[config.mk]
export PLATFORM = asap7
export DESIGN_NAME = disp_msg_sequencer
export DESIGN_NICKNAME = d
export VERILOG_FILES = /design/src/rtl/disp_msg_sequencer.sv
export SDC_FILE = /design/constraint.sdc
export NUM_CORES = 1
export LEC_CHECK = 0
export ABC_AREA = 1
export BUFFER_PORTS_ARGS = -buffer_cell BUFx2_ASAP7_75t_R
export CAP_MARGIN = 20
export CORE_MARGIN = 1.5
export CORE_UTILIZATION = 35
export CORNER = BC
export CTS_CLUSTER_DIAMETER = 20
export DETAILED_ROUTE_END_ITERATION = 12
export SKIP_LAST_GASP = 1
export SLEW_MARGIN = 20
export SYNTH_ARGS = -nofsm -noshare
export SYNTH_HDL_FRONTEND = slang
export SYNTH_SLANG_ARGS = --single-unit
[constraint.sdc]
# times in ps, capacitances in fF
create_clock -name clk -period 380 [get_ports clk]
set_input_delay 38 -clock clk [delete_from_list [all_inputs] [get_ports clk]]
set_output_delay 38 -clock clk [all_outputs]
set_load 5 [all_outputs]
[src/rtl/disp_msg_sequencer.sv]
// disp_msg_sequencer: HI / scrolling HELLO / blinking HI show for a 4-digit mux (in: clk reset en btn_tick; out: in0..in3 busy step)
module disp_msg_sequencer #(
  parameter int TICK_DIV = 50000000,
  parameter int CW = $clog2(TICK_DIV),
  parameter int BLINK_N = 6
) (
  input  logic       clk,
  input  logic       reset,
  input  logic       en,
  input  logic       btn_tick,
  output logic [7:0] in0,
  output logic [7:0] in1,
  output logic [7:0] in2,
  output logic [7:0] in3,
  output logic       busy,
  output logic [3:0] step
);
  typedef enum logic [1:0] {HELLO, SCROLL, BLINK} state_t;
  localparam int BW = $clog2(BLINK_N + 1);
  localparam logic [7:0] G_H = 8'b10001001;
  localparam logic [7:0] G_I = 8'b11111001;
  localparam logic [7:0] G_E = 8'b10000110;
  localparam logic [7:0] G_L = 8'b11000111;
  localparam logic [7:0] G_O = 8'b11000000;
  localparam logic [7:0] G_X = 8'b11111111;
  state_t state, nxt_state;
  logic [CW-1:0] timer, nxt_timer;
  logic [3:0] k, nxt_k;
  logic [BW-1:0] bc, nxt_bc;
  logic pulse;
  // scroll stream offset by 3 so that negative indices need no sign handling
  function automatic logic [7:0] glyph_at(input logic [3:0] i);
    return i == 4'd3 ? G_H : i == 4'd4 ? G_E : (i == 4'd5 || i == 4'd6) ? G_L : i == 4'd7 ? G_O : G_X;
  endfunction
  always_comb begin
    pulse = en && state != HELLO && timer == CW'(TICK_DIV - 1);
    nxt_state = state;
    nxt_timer = timer;
    nxt_k = k;
    nxt_bc = bc;
    if (en && btn_tick) begin
      nxt_state = state == HELLO ? SCROLL : HELLO;
      nxt_timer = '0;
      nxt_k = '0;
      nxt_bc = '0;
    end else if (en && state != HELLO) begin
      nxt_timer = pulse ? '0 : timer + CW'(1);
      if (pulse && state == SCROLL) begin
        nxt_state = k == 4'd8 ? BLINK : SCROLL;
        nxt_k = k == 4'd8 ? 4'd0 : k + 4'd1;
      end
      if (pulse && state == BLINK) begin
        nxt_state = bc == BW'(BLINK_N - 1) ? HELLO : BLINK;
        nxt_bc = bc == BW'(BLINK_N - 1) ? '0 : bc + BW'(1);
      end
    end
  end
  // outputs are decoded from the next-state values so they line up with the registered state
  always_ff @(posedge clk) begin
    if (reset) begin
      state <= HELLO;
      timer <= '0;
      k <= '0;
      bc <= '0;
      in0 <= G_I;
      in1 <= G_H;
      in2 <= G_X;
      in3 <= G_X;
      busy <= 1'b0;
      step <= '0;
    end else begin
      state <= nxt_state;
      timer <= nxt_timer;
      k <= nxt_k;
      bc <= nxt_bc;
      in0 <= nxt_state == SCROLL ? glyph_at(nxt_k + 4'd3) : (nxt_state == BLINK && nxt_bc[0]) ? G_X : G_I;
      in1 <= nxt_state == SCROLL ? glyph_at(nxt_k + 4'd2) : (nxt_state == BLINK && nxt_bc[0]) ? G_X : G_H;
      in2 <= nxt_state == SCROLL ? glyph_at(nxt_k + 4'd1) : G_X;
      in3 <= nxt_state == SCROLL ? glyph_at(nxt_k) : G_X;
      busy <= nxt_state != HELLO;
      step <= nxt_state == SCROLL ? nxt_k : 4'd0;
    end
  end
endmodule

[asap7_excerpts/config.mk]
# Some lines of asap7/config.mk
# The design's config.mk overrides what is set with ?=.
export DONT_USE_CELLS          = *x1p*_ASAP7* *xp*_ASAP7*
export DONT_USE_CELLS          += SDF* ICG*
export IO_PLACER_H             ?= M4
export IO_PLACER_V             ?= M5
export MIN_ROUTING_LAYER       ?= M2
export MIN_CLK_ROUTING_LAYER   ?= M4
export MAX_ROUTING_LAYER       ?= M7
[asap7_excerpts/tech.lef]
# Some lines of asap7/lef/asap7_tech_1x_201209.lef
LAYER M2
  TYPE ROUTING ;
  DIRECTION HORIZONTAL ;
  WIDTH 0.018 ;
  PITCH 0.045 0.036 ;
END M2
LAYER M3
  TYPE ROUTING ;
  DIRECTION VERTICAL ;
  PITCH 0.036 ;
  WIDTH 0.018 ;
END M3
LAYER M4
  TYPE ROUTING ;
  DIRECTION HORIZONTAL ;
  PITCH 0.048 ;
  WIDTH 0.024 ;
END M4
LAYER M5
  TYPE ROUTING ;
  DIRECTION VERTICAL ;
  PITCH 0.048 ;
  WIDTH 0.024 ;
END M5
LAYER M6
  TYPE ROUTING ;
  DIRECTION HORIZONTAL ;
  PITCH 0.064 ;
  WIDTH 0.032 ;
END M6
LAYER M7
  TYPE ROUTING ;
  DIRECTION VERTICAL ;
  PITCH 0.064 ;
  WIDTH 0.032 ;
  TYPE ROUTING ;
  DIRECTION VERTICAL ;
END M7
# Some lines of asap7/lef/asap7sc7p5t_28_R_1x_220121a.lef
SITE asap7sc7p5t
  CLASS CORE ;
  SIZE 0.054 BY 0.270 ;
END asap7sc7p5t
[asap7_excerpts/setRC.tcl]
# Some lines of asap7/setRC.tcl
# Resistance in kohm and capacitance in fF, per um of wire. Final timing uses extracted values instead.
set_layer_rc -layer M2 -resistance 4.62311E-02 -capacitance 1.84542E-01
set_layer_rc -layer M3 -resistance 3.63251E-02 -capacitance 1.53955E-01
set_layer_rc -layer M4 -resistance 2.03083E-02 -capacitance 1.89434E-01
set_layer_rc -layer M5 -resistance 1.93005E-02 -capacitance 1.71593E-01
set_layer_rc -layer M6 -resistance 1.18619E-02 -capacitance 1.76146E-01
set_layer_rc -layer M7 -resistance 1.25311E-02 -capacitance 1.47030E-01
set_wire_rc -signal -resistance 3.23151E-02 -capacitance 1.73323E-01
set_wire_rc -clock -resistance 5.13971E-02 -capacitance 1.44549E-01
[asap7_excerpts/cells.lib]
/* Parts of the Liberty data used for synthesis and timing (excerpt, values as in the source). It
   holds, for a selection of cell families, the type with the most instances after synthesis. Some
   cells of the worst setup path after synthesis are included. Some of that path's arcs have their
   delay table, with only the index points near the path's slews and loads. Of an arc's conditions,
   only those that set its delay on the path are kept. The other tables are samples, cut to their
   first index points. Units and nominal conditions, the same in each file, are given once.
   Everything else is left out. */
/* asap7/lib/NLDM/asap7sc7p5t_INVBUF_RVT_FF_nldm_220122.lib.gz */
library (asap7sc7p5t_INVBUF_RVT_FF_nldm_211120) {
  delay_model : table_lookup;
  capacitive_load_unit (1,ff);
  leakage_power_unit : "1pW";
  time_unit : "1ps";
  voltage_unit : "1V";
  input_threshold_pct_fall : 50;
  input_threshold_pct_rise : 50;
  nom_temperature : 0;
  nom_voltage : 0.77;
  output_threshold_pct_fall : 50;
  output_threshold_pct_rise : 50;
  slew_lower_threshold_pct_fall : 10;
  slew_lower_threshold_pct_rise : 10;
  slew_upper_threshold_pct_fall : 90;
  slew_upper_threshold_pct_rise : 90;
  operating_conditions (PVT_0P77V_0C) {
    process : 1;
    temperature : 0;
    voltage : 0.77;
  }
  lu_table_template (delay_template_7x7_x1) {
    variable_1 : input_net_transition;
    variable_2 : total_output_net_capacitance;
  }
  cell (INVx1_ASAP7_75t_R) {
    area : 0.04374;
    leakage_power () {
      value : 32.6162;
    }
    pin (Y) {
      direction : output;
      function : "!A";
      max_capacitance : 46.08;
    }
    pin (A) {
      direction : input;
      capacitance : 0.683716;
    }
  }
  cell (INVx2_ASAP7_75t_R) {
    area : 0.05832;
    pin (Y) {
      direction : output;
      function : "!A";
      max_capacitance : 92.16;
      timing () {
        related_pin : "A";
        timing_sense : negative_unate;
        timing_type : combinational;
        cell_fall (delay_template_7x7_x1) {
          index_1 ("20, 40");
          index_2 ("1.44, 2.88");
          values ( \
            "7.02784, 9.84565", \
            "8.81972, 12.6278" \
          );
        }
      }
    }
    pin (A) {
      direction : input;
      capacitance : 1.32045;
    }
  }
}
/* asap7/lib/NLDM/asap7sc7p5t_OA_RVT_FF_nldm_211120.lib.gz */
library (asap7sc7p5t_OA_RVT_FF_nldm_211120) {
  lu_table_template (delay_template_7x7_x1) {
    variable_1 : input_net_transition;
    variable_2 : total_output_net_capacitance;
  }
  cell (OAI21x1_ASAP7_75t_R) {
    area : 0.11664;
    pin (Y) {
      direction : output;
      function : "(!A1 * !A2) + (!B)";
      max_capacitance : 46.08;
      timing () {
        related_pin : "B";
        timing_sense : negative_unate;
        timing_type : combinational;
        when : "(!A1 * A2)";
        cell_fall (delay_template_7x7_x1) {
          index_1 ("20, 40, 80");
          index_2 ("5.76, 11.52");
          values ( \
            "21.1872, 32.652", \
            "26.8192, 38.8282", \
            "34.2527, 49.8587" \
          );
        }
      }
    }
    pin (A1) {
      direction : input;
      capacitance : 1.23921;
    }
    pin (A2) {
      direction : input;
      capacitance : 1.07892;
    }
    pin (B) {
      direction : input;
      capacitance : 1.37889;
    }
  }
}
/* asap7/lib/NLDM/asap7sc7p5t_SIMPLE_RVT_FF_nldm_211120.lib.gz */
library (asap7sc7p5t_SIMPLE_RVT_FF_nldm_250407) {
  lu_table_template (delay_template_7x7) {
    variable_1 : input_net_transition;
    variable_2 : total_output_net_capacitance;
  }
  power_lut_template (power_template_7x7) {
    variable_1 : input_transition_time;
    variable_2 : total_output_net_capacitance;
  }
  cell (NAND2x1_ASAP7_75t_R) {
    area : 0.08748;
    pin (Y) {
      direction : output;
      function : "(!A) + (!B)";
      max_capacitance : 46.08;
      timing () {
        related_pin : "A";
        timing_sense : negative_unate;
        timing_type : combinational;
        cell_rise (delay_template_7x7) {
          index_1 ("10, 20, 40");
          index_2 ("0.72, 1.44, 2.88");
          values ( \
            "9.39398, 11.4082, 15.3268", \
            "12.2943, 14.6909, 18.764", \
            "16.4925, 19.5726, 24.8797" \
          );
        }
      }
    }
    pin (A) {
      direction : input;
      capacitance : 1.07898;
    }
    pin (B) {
      direction : input;
      capacitance : 1.08055;
    }
  }
  cell (NOR2x1_ASAP7_75t_R) {
    area : 0.08748;
    cell_leakage_power : 45.8729;
    leakage_power () {
      value : 45.8729;
    }
    pin (Y) {
      direction : output;
      function : "(!A * !B)";
      max_capacitance : 46.08;
      internal_power () {
        related_pin : "B";
        rise_power (power_template_7x7) {
          index_1 ("5, 10");
          index_2 ("0.72, 1.44");
          values ( \
            "0.582777, 0.596245", \
            "0.567803, 0.578972" \
          );
        }
      }
    }
    pin (A) {
      direction : input;
      capacitance : 1.08944;
    }
    pin (B) {
      direction : input;
      capacitance : 1.10419;
    }
  }
  cell (NOR2x2_ASAP7_75t_R) {
    area : 0.1458;
    pin (Y) {
      direction : output;
      function : "(!A * !B)";
      max_capacitance : 92.16;
      timing () {
        related_pin : "B";
        timing_sense : negative_unate;
        timing_type : combinational;
        cell_rise (delay_template_7x7) {
          index_1 ("20, 40, 80, 160");
          index_2 ("1.44, 2.88, 5.76");
          values ( \
            "9.25752, 12.0381, 16.54", \
            "11.6423, 15.2468, 21.14", \
            "14.76, 19.5049, 27.2185", \
            "18.9692, 25.131, 35.1373" \
          );
        }
      }
    }
    pin (A) {
      direction : input;
      capacitance : 2.10831;
    }
    pin (B) {
      direction : input;
      capacitance : 2.22658;
    }
  }
}
/* asap7/lib/NLDM/asap7sc7p5t_SEQ_RVT_FF_nldm_220123.lib */
library (asap7sc7p5t_SEQ_RVT_FF_nldm_220123) {
  lu_table_template (delay_template_7x7) {
    variable_1 : input_net_transition;
    variable_2 : total_output_net_capacitance;
  }
  power_lut_template (passive_power_template_7x1) {
    variable_1 : input_transition_time;
  }
  cell (DFFHQNx1_ASAP7_75t_R) {
    area : 0.2916;
    leakage_power () {
      value : 150.698;
    }
    pin (QN) {
      direction : output;
      function : "IQN";
      max_capacitance : 46.08;
      timing () {
        related_pin : "CLK";
        timing_sense : non_unate;
        timing_type : rising_edge;
        cell_rise (delay_template_7x7) {
          index_1 ("5, 10");
          index_2 ("2.88, 5.76, 11.52");
          values ( \
            "42.5329, 51.6495, 67.6078", \
            "44.0722, 53.2093, 69.1807" \
          );
        }
      }
    }
    pin (CLK) {
      direction : input;
      capacitance : 0.52201;
      internal_power () {
        when : "(!D * !QN)";
        fall_power (passive_power_template_7x1) {
          index_1 ("5, 10, 20");
          values ( \
            "0.729938, 0.724046, 0.718802" \
          );
        }
      }
    }
    pin (D) {
      direction : input;
      capacitance : 0.62135;
    }
    ff (IQN,IQNN) {
      clocked_on : "CLK";
      next_state : "!D";
    }
  }
}
---- Word level (Yosys, flattened, before mapping) ----
Index checks and enable logic that the tools add are counted.
cells by class
  reductions and logical operators ........ 20
  multipliers ............................. 0
  magnitude comparators ................... 0
  shift-type cells ........................ 0
  multiplexer cells ....................... 36
  bitwise operators ....................... 1
  eq/ne operators ......................... 27
  divide/modulo/power cells ............... 0
  add/sub/neg operators ................... 6
operators by type and width
  kind                                                              number
  7-bit two-way mux                                                 11
  4-bit by 3-bit == test with 1-bit output (second input constant)  16
  6-bit two-way mux                                                 8
  26-bit by 1-bit adder with 26-bit output (second input constant)  1
  26-bit == test (second input constant)                            1
  26-bit two-way mux                                                1
  4-bit by 2-bit == test with 1-bit output (second input constant)  4
  4-bit two-way mux                                                 4
  2-bit two-way mux                                                 6
  5-bit OR reduction                                                2
  4-bit by 1-bit adder with 4-bit output (second input constant)    2
  4-bit by 2-bit adder with 4-bit output (second input constant)    2
  1-bit logical AND                                                 6
  3-bit two-way mux                                                 2
  3-bit OR reduction                                                2
  2-bit by 1-bit == test with 1-bit output (second input constant)  2
  2-bit == test (second input constant)                             2
  4-bit == test (second input constant)                             1
  1-bit logical OR                                                  4
  1-bit two-way mux                                                 4
  2-bit nonzero test                                                2
  2-bit OR reduction                                                2
  3-bit by 1-bit adder with 3-bit output (second input constant)    1
  3-bit == test (second input constant)                             1
  other kinds (3)                                                   3
storage, ports and cells
  RAM bits ................................ 0
  bits in read-only memories .............. 0
  register bits ........................... 72
  memories kept ........................... 0
  bits of input ports ..................... 4
  output and inout port bits .............. 37
  latch bits .............................. 0
  logic and storage cells ................. 105

---- Longest topological paths before layout ----
  depth after elaboration ................. 14
  depth in mapped cells ................... 15
  depth with buffers taken out ............ 14

---- Worst setup path before layout ----
OpenSTA, ideal clock, no wires.
  path type ............................... register -> register
  start point ............................. register state[0]
  end point ............................... register in1[0]
  period minus slack after synthesis ...... 275.9 ps
  buffers on the path ..................... 0
  data arrival time ....................... 260.5 ps
  setup time .............................. 15.4 ps
  setup slack ............................. 104.1 ps
  stages on the path, launching flop included .. 13
  cell sequence ........................... DFFHQNx1 INVx3 OAI21x1 NOR2x2 NAND2x2 NOR3x2 AOI21x1 OAI21x1 NOR2x2 NAND2x2 NAND2x2 INVx2 NAND2x1
between the ends
  word-level cells in the longest chain between the ends .. 14
  elaborated cells between the ends (all ways) .. 29
RTL lines
  element                                                       line    RTL
  from (decl)                                                   26      state_t state, nxt_state;
  from (signal assigned)                                        72      state <= nxt_state;
  2-bit nonzero test                                            36, 46
  1-bit logical AND                                             36, 46
  1-bit logical AND                                             36      pulse = en && state != HELLO && timer == CW'(TICK_DIV - 1);
  1-bit logical AND                                             48      if (pulse && state == SCROLL) begin
  4-bit two-way mux                                             48
  4-bit two-way mux                                             46      end else if (en && state != HELLO) begin
  4-bit two-way mux                                             41      if (en && btn_tick) begin
  4-bit by 2-bit adder with 4-bit output                        77      in1 <= nxt_state == SCROLL ? glyph_at(nxt_k + 4'd2) : (nxt_state == BLINK && nxt_bc[0]) ? G_X : G_H;
  4-bit by 3-bit == test with 1-bit output                      33      return i == 4'd3 ? G_H : i == 4'd4 ? G_E : (i == 4'd5 || i == 4'd6) ? G_L : i == 4'd7 ? G_O : G_X;
  6-bit two-way mux / 1-bit logical OR (equally long branches)  33
  6-bit two-way mux                                             33
  7-bit two-way mux (2 in a row)                                33
  7-bit two-way mux *                                           77
  to (signal assigned)                                          77
  to (decl)                                                     12      output logic [7:0] in1,
Mark *: on every way between the ends. The rest lies on a longest branch, timed or not.
A chain may end at the register's enable or synchronous reset.

---- Worst setup path after layout ----
  start point ............................. register state[0]
  end point ............................... register in2[0]
between the ends
  word-level cells in the longest chain between the ends .. 12
  elaborated cells between the ends (all ways) .. 29
RTL lines
  element                                                       line    RTL
  2-bit nonzero test                                            36, 46
  1-bit logical AND                                             36, 46
  1-bit logical AND                                             36
  1-bit logical AND                                             48
  4-bit two-way mux                                             48
  4-bit two-way mux                                             46
  4-bit two-way mux                                             41
  4-bit by 1-bit adder with 4-bit output                        78      in2 <= nxt_state == SCROLL ? glyph_at(nxt_k + 4'd1) : G_X;
  4-bit by 3-bit == test with 1-bit output                      33
  6-bit two-way mux / 1-bit logical OR (equally long branches)  33
  6-bit two-way mux                                             33
  7-bit two-way mux                                             33
  to (signal assigned)                                          78
  to (decl)                                                     13      output logic [7:0] in2,
Several ways; a longest one is shown, not always the timed one.

---- The excerpt's cells in the synthesized netlist ----
cells by type
  library cell                   number  area (um^2)
  INVx1                          78      3.412
  NOR2x1                         66      5.774
  DFFHQNx1                       60      17.496
  NAND2x1                        56      4.899
  OAI21x1                        21      2.449
  NOR2x2                         6       0.875
  INVx2                          4       0.233
  types not in the excerpt (30)  154     17.073
  all cells                      445     52.211

---- Slew, load and delay along the worst setup path after synthesis ----
OpenSTA, ideal clock, no wires.
launch
  path type ............................... register -> register
  launch clock arrival .................... 0.0 ps
arc by arc
  library cell  pins     transitions  input transition (ps)  fanout  load capacitance (fF)  arc delay (ps)
  DFFHQNx1      CLK->QN  rise->rise   0.0                    3       3.59                   43.2
  INVx3         A->Y     rise->fall   29.9                   3       3.26                   9.8
  OAI21x1       A2->Y    fall->rise   12.0                   9       10.74                  34.9
  NOR2x2        A->Y     rise->fall   66.8                   2       2.64                   19.6
  NAND2x2       A->Y     fall->rise   22.3                   2       3.83                   16.6
  NOR3x2        C->Y     rise->fall   19.6                   7       7.87                   22.2
  AOI21x1       A2->Y    fall->rise   29.9                   5       6.24                   27.6
  OAI21x1       B->Y     rise->fall   42.9                   5       7.73                   31.5
  NOR2x2        B->Y     fall->rise   44.2                   2       2.78                   15.4
  NAND2x2       A->Y     rise->fall   20.1                   2       2.83                   9.5
  NAND2x2       B->Y     fall->rise   15.5                   3       3.47                   12.5
  INVx2         A->Y     rise->fall   20.7                   2       2.13                   8.4
  NAND2x1       A->Y     fall->rise   10.1                   1       0.62                   9.1
at the end point
  data arrival time ....................... 260.5 ps
  data required time ...................... 364.6 ps
  setup slack ............................. 104.1 ps

==> impl_metrics.py <==
metrics = {
    "synth": {
        "synth-xor-area-share_pct": 0.614,
        "synth_area_um2": 52.2,
        "ys_seq_elements": 60,
        "synth_compound_area_share_pct": 13.1,
        "synthCells": 445,
        "yosys_warnings": 1,
        "yosys.cell_types.count": 37,
        "yosysSeqAreaShare_pct": 33.5,
        "synth_comb_area_leader": "simple AND/OR/NAND/NOR gates",
        "avgSynthCellArea_um2": 0.117,
        "synth-adder-area-share_pct": 0,
        "synthSimpleGateAreaFrac_pct": 42.9,
    },
    "worst_setup_path": {
        "regToRegSetupSlack_ps": 85,
        "slowest_stage": "DFFHQNx1",
        "crit_chain": "INVx3 > OAI21x1 > INVx4 > NAND2x2 > NOR2x2 > NAND3x2 > OAI21x1 > NAND3x1 > NAND2x2 > NOR2x2 > NOR2x2 > NAND2x1",
        "worst_setup_path_end_kind": "flip-flop",
        "path_class": "reg2reg",
        "cp.arrival_ps": 332,
        "crit_path_max_fanout": 9,
        "crit_required_ps": 417,
        "cpMostUsedCell": "NOR2x2",
        "start_kind": "flip-flop",
        "slowest_delay_ps": 49,
    },
    "timing": {
        "relSlewSlack_pct": 76.0,
        "hold_violations": 0,
        "tns_ps": 0,
        "period_share_pct": 77.6,
        "whs_ps": 11.4,
        "min_period_ps": 295,
        "drv_slew": 0,
        "max_freq_mhz": 3390,
        "tightest_slew_ps": 76.7,
        "rsz0062_at_grt": "no",
        "finClkSkew_ps": 2.88,
        "finalSetupViolations": 0,
    },
    "global_routing": {
        "grt_pass1_wl_um": 1500,
        "grt_max_degree": 15,
        "grt_pass1_vias": 3202,
        "overflow": 0,
        "track_usage_pct": 5.05,
    },
    "detailed_routing": {
        "routed_via_density": 5.81,
        "drc": 0,
        "ant_nets": 0,
        "wl_per_cell_um": 1.57,
        "drtIter0Drc": 58,
        "drt_pass1_iterations": 3,
        "drt_wl_total_um": 893,
        "routed-via-count": 3312,
    },
    "power": {
        "p_leak_nw": 35.6,
        "p_total_w": 0.000489,
        "power.density_nw_per_um2": 8400,
        "ir_drop_v": 0.00184,
    },
    "floorplanning": {
        "dieArea_um2": 231,
        "row_count": 44,
        "die_h_um": 15.2,
        "initial_core_util_pct": 36.2,
        "core_um2": 144,
        "die_w_um": 15.2,
        "io_pins": 41,
    },
    "clock_tree": {
        "cts_buffer_depth": 2,
        "clock-sinks": 60,
        "clk_pin_slew_ps": 17,
        "htreeDepth": 3,
        "cts_tree": "done",
        "cts_hold_buffers": 0,
        "root_buffer": "BUFx4",
        "cts_resized": 0,
        "numCtsBuffers": 9,
        "clock_latency_ps": 47,
        "cts_setup_buffers": 0,
    },
    "layout": {
        "drive_gt1_share_pct": 24.5,
        "seqCellArea_um2": 17.5,
        "fill_cells": 719,
        "multi_input_area_um2": 29.5,
        "finish.net_count": 481,
        "fin_util_pct": 40.3,
        "antennaDiodeCount": 0,
        "final_cells": 570,
        "area_growth_pct": 11.5,
    },
    "place": {
        "placement.io_buffers": 36,
        "dp_cells": 554,
        "gp_congestion": 0.512,
        "dp.final_hpwl_um": 725,
    },
    "worst_hold_path": {
        "worstHoldPathType": "in2reg",
    },
    "job": {
        "maxCapViolations": 0,
    },
    "outcome": {
        "status": "complete, no violations",
    },
}
flip-flops by register name, indices dropped and copies added, names as in the netlist:
name	cells
timer	26
in0	5
in1	5
in2	5
in3	5
k	4
step	4
bc	3
state	2
busy	1
cell usage in the layout (no fill, tap or decap), types with 8 or more instances in the layout:
| cell | count |
|---|---|
| AO21x1 | 10 |
| BUFx2 | 37 |
| NAND2x1 | 56 |
| AND3x1 | 25 |
| BUFx4 | 9 |
| NAND2x2 | 8 |
| NOR2x1 | 66 |
| INVx1 | 78 |
| DFFHQNx1 | 60 |
| AND2x2 | 22 |
| OAI21x1 | 21 |
| AOI21x1 | 14 |
| NAND3x1 | 12 |
routing by layer:
layer | global-route usage, % | routed length, um | up-vias
M7 | 0 | 0 | -
M6 | 0 | 0 | 0
M5 | 1.51 | 19 | 0
M4 | 1.74 | 49 | 23
M3 | 9.77 | 435 | 96
M2 | 11.5 | 388 | 1763
M1 | - | - | 1430
cells by family (layout without fill, tap and decap cells):
family          count (synthesis)  count (layout)
compound gates                 60              60
other cells                     1               4
xor+xnor                        2               2
flops                          60              60
buf+inv                       102             136
simple gates                  220             220
worst max-delay path: cells and delay by family, from the launching register on:
family | cells | cell delay, ps
AND/OR/NAND/NOR | 8 | 149
AO/OA/AOI/OAI | 2 | 52
flip-flops | 1 | 49
buffers and inverters | 2 | 29
report_power, final:
part	leakage (nW)	switching (W)	internal, W
clock network	1.66	0.0000974	0.000119
registers	9.24	0.00000104	0.000240
logic	24.7	0.0000234	0.00000885
total	35.6	0.000122	0.000367
final timing paths:
path,startpoint,to,depth (start not counted)
min,reset,state[0],2
max,state[0],in2[0],12
max reg2reg,state[0],in2[0],12
min reg2reg,timer[3],timer[3],1
cells in the mapped netlist (all sizes together):
cell | count | area share [%]
AND2 | 22 | 3.7
AND3 | 25 | 4.2
AND4 | 5 | 0.98
AND5 | 1 | 0.22
AO21 | 10 | 1.7
AO22 | 1 | 0.25
AO31 | 1 | 0.45
AOI21 | 14 | 3.1
AOI211 | 1 | 0.34
BUF | 18 | 2.5
DFFHQN | 60 | 34
INV | 84 | 7.3
NAND2 | 64 | 12
NAND3 | 14 | 4.8
NOR2 | 72 | 13
NOR3 | 7 | 2.7
OA21 | 6 | 1.2
OA211 | 5 | 1.1
OAI21 | 21 | 4.7
OAI22 | 1 | 0.28
OR2 | 4 | 0.73
OR3 | 2 | 0.42
OR4 | 3 | 0.61
OR5 | 1 | 0.22
TIEHI | 1 | 0.084
XOR2 | 2 | 0.61
final cells by class:
class / instances / area share, %
Multi-Input combinational cell: 282 / 50.8
Sequential cell: 60 / 30.1
Inverter: 84 / 6.54
Timing Repair Buffer: 36 / 4.51
Tap cell: 88 / 4.41
Clock buffer: 12 / 2.86
Clock inverter: 4 / 0.576
Tie cell: 4 / 0.301
per-stage QoR:
stage / worst slack (ps) / area (um^2)
after floorplan: 104 / 52.3
after global placement: 89.1 / 56.2
after detailed placement: 82.1 / 56.2
after CTS: 84.1 / 58.2
after global routing: 71.1 / 58.2
final: 85.0 / 58.2
No activity file was read; power rests on OpenSTA's default activity.
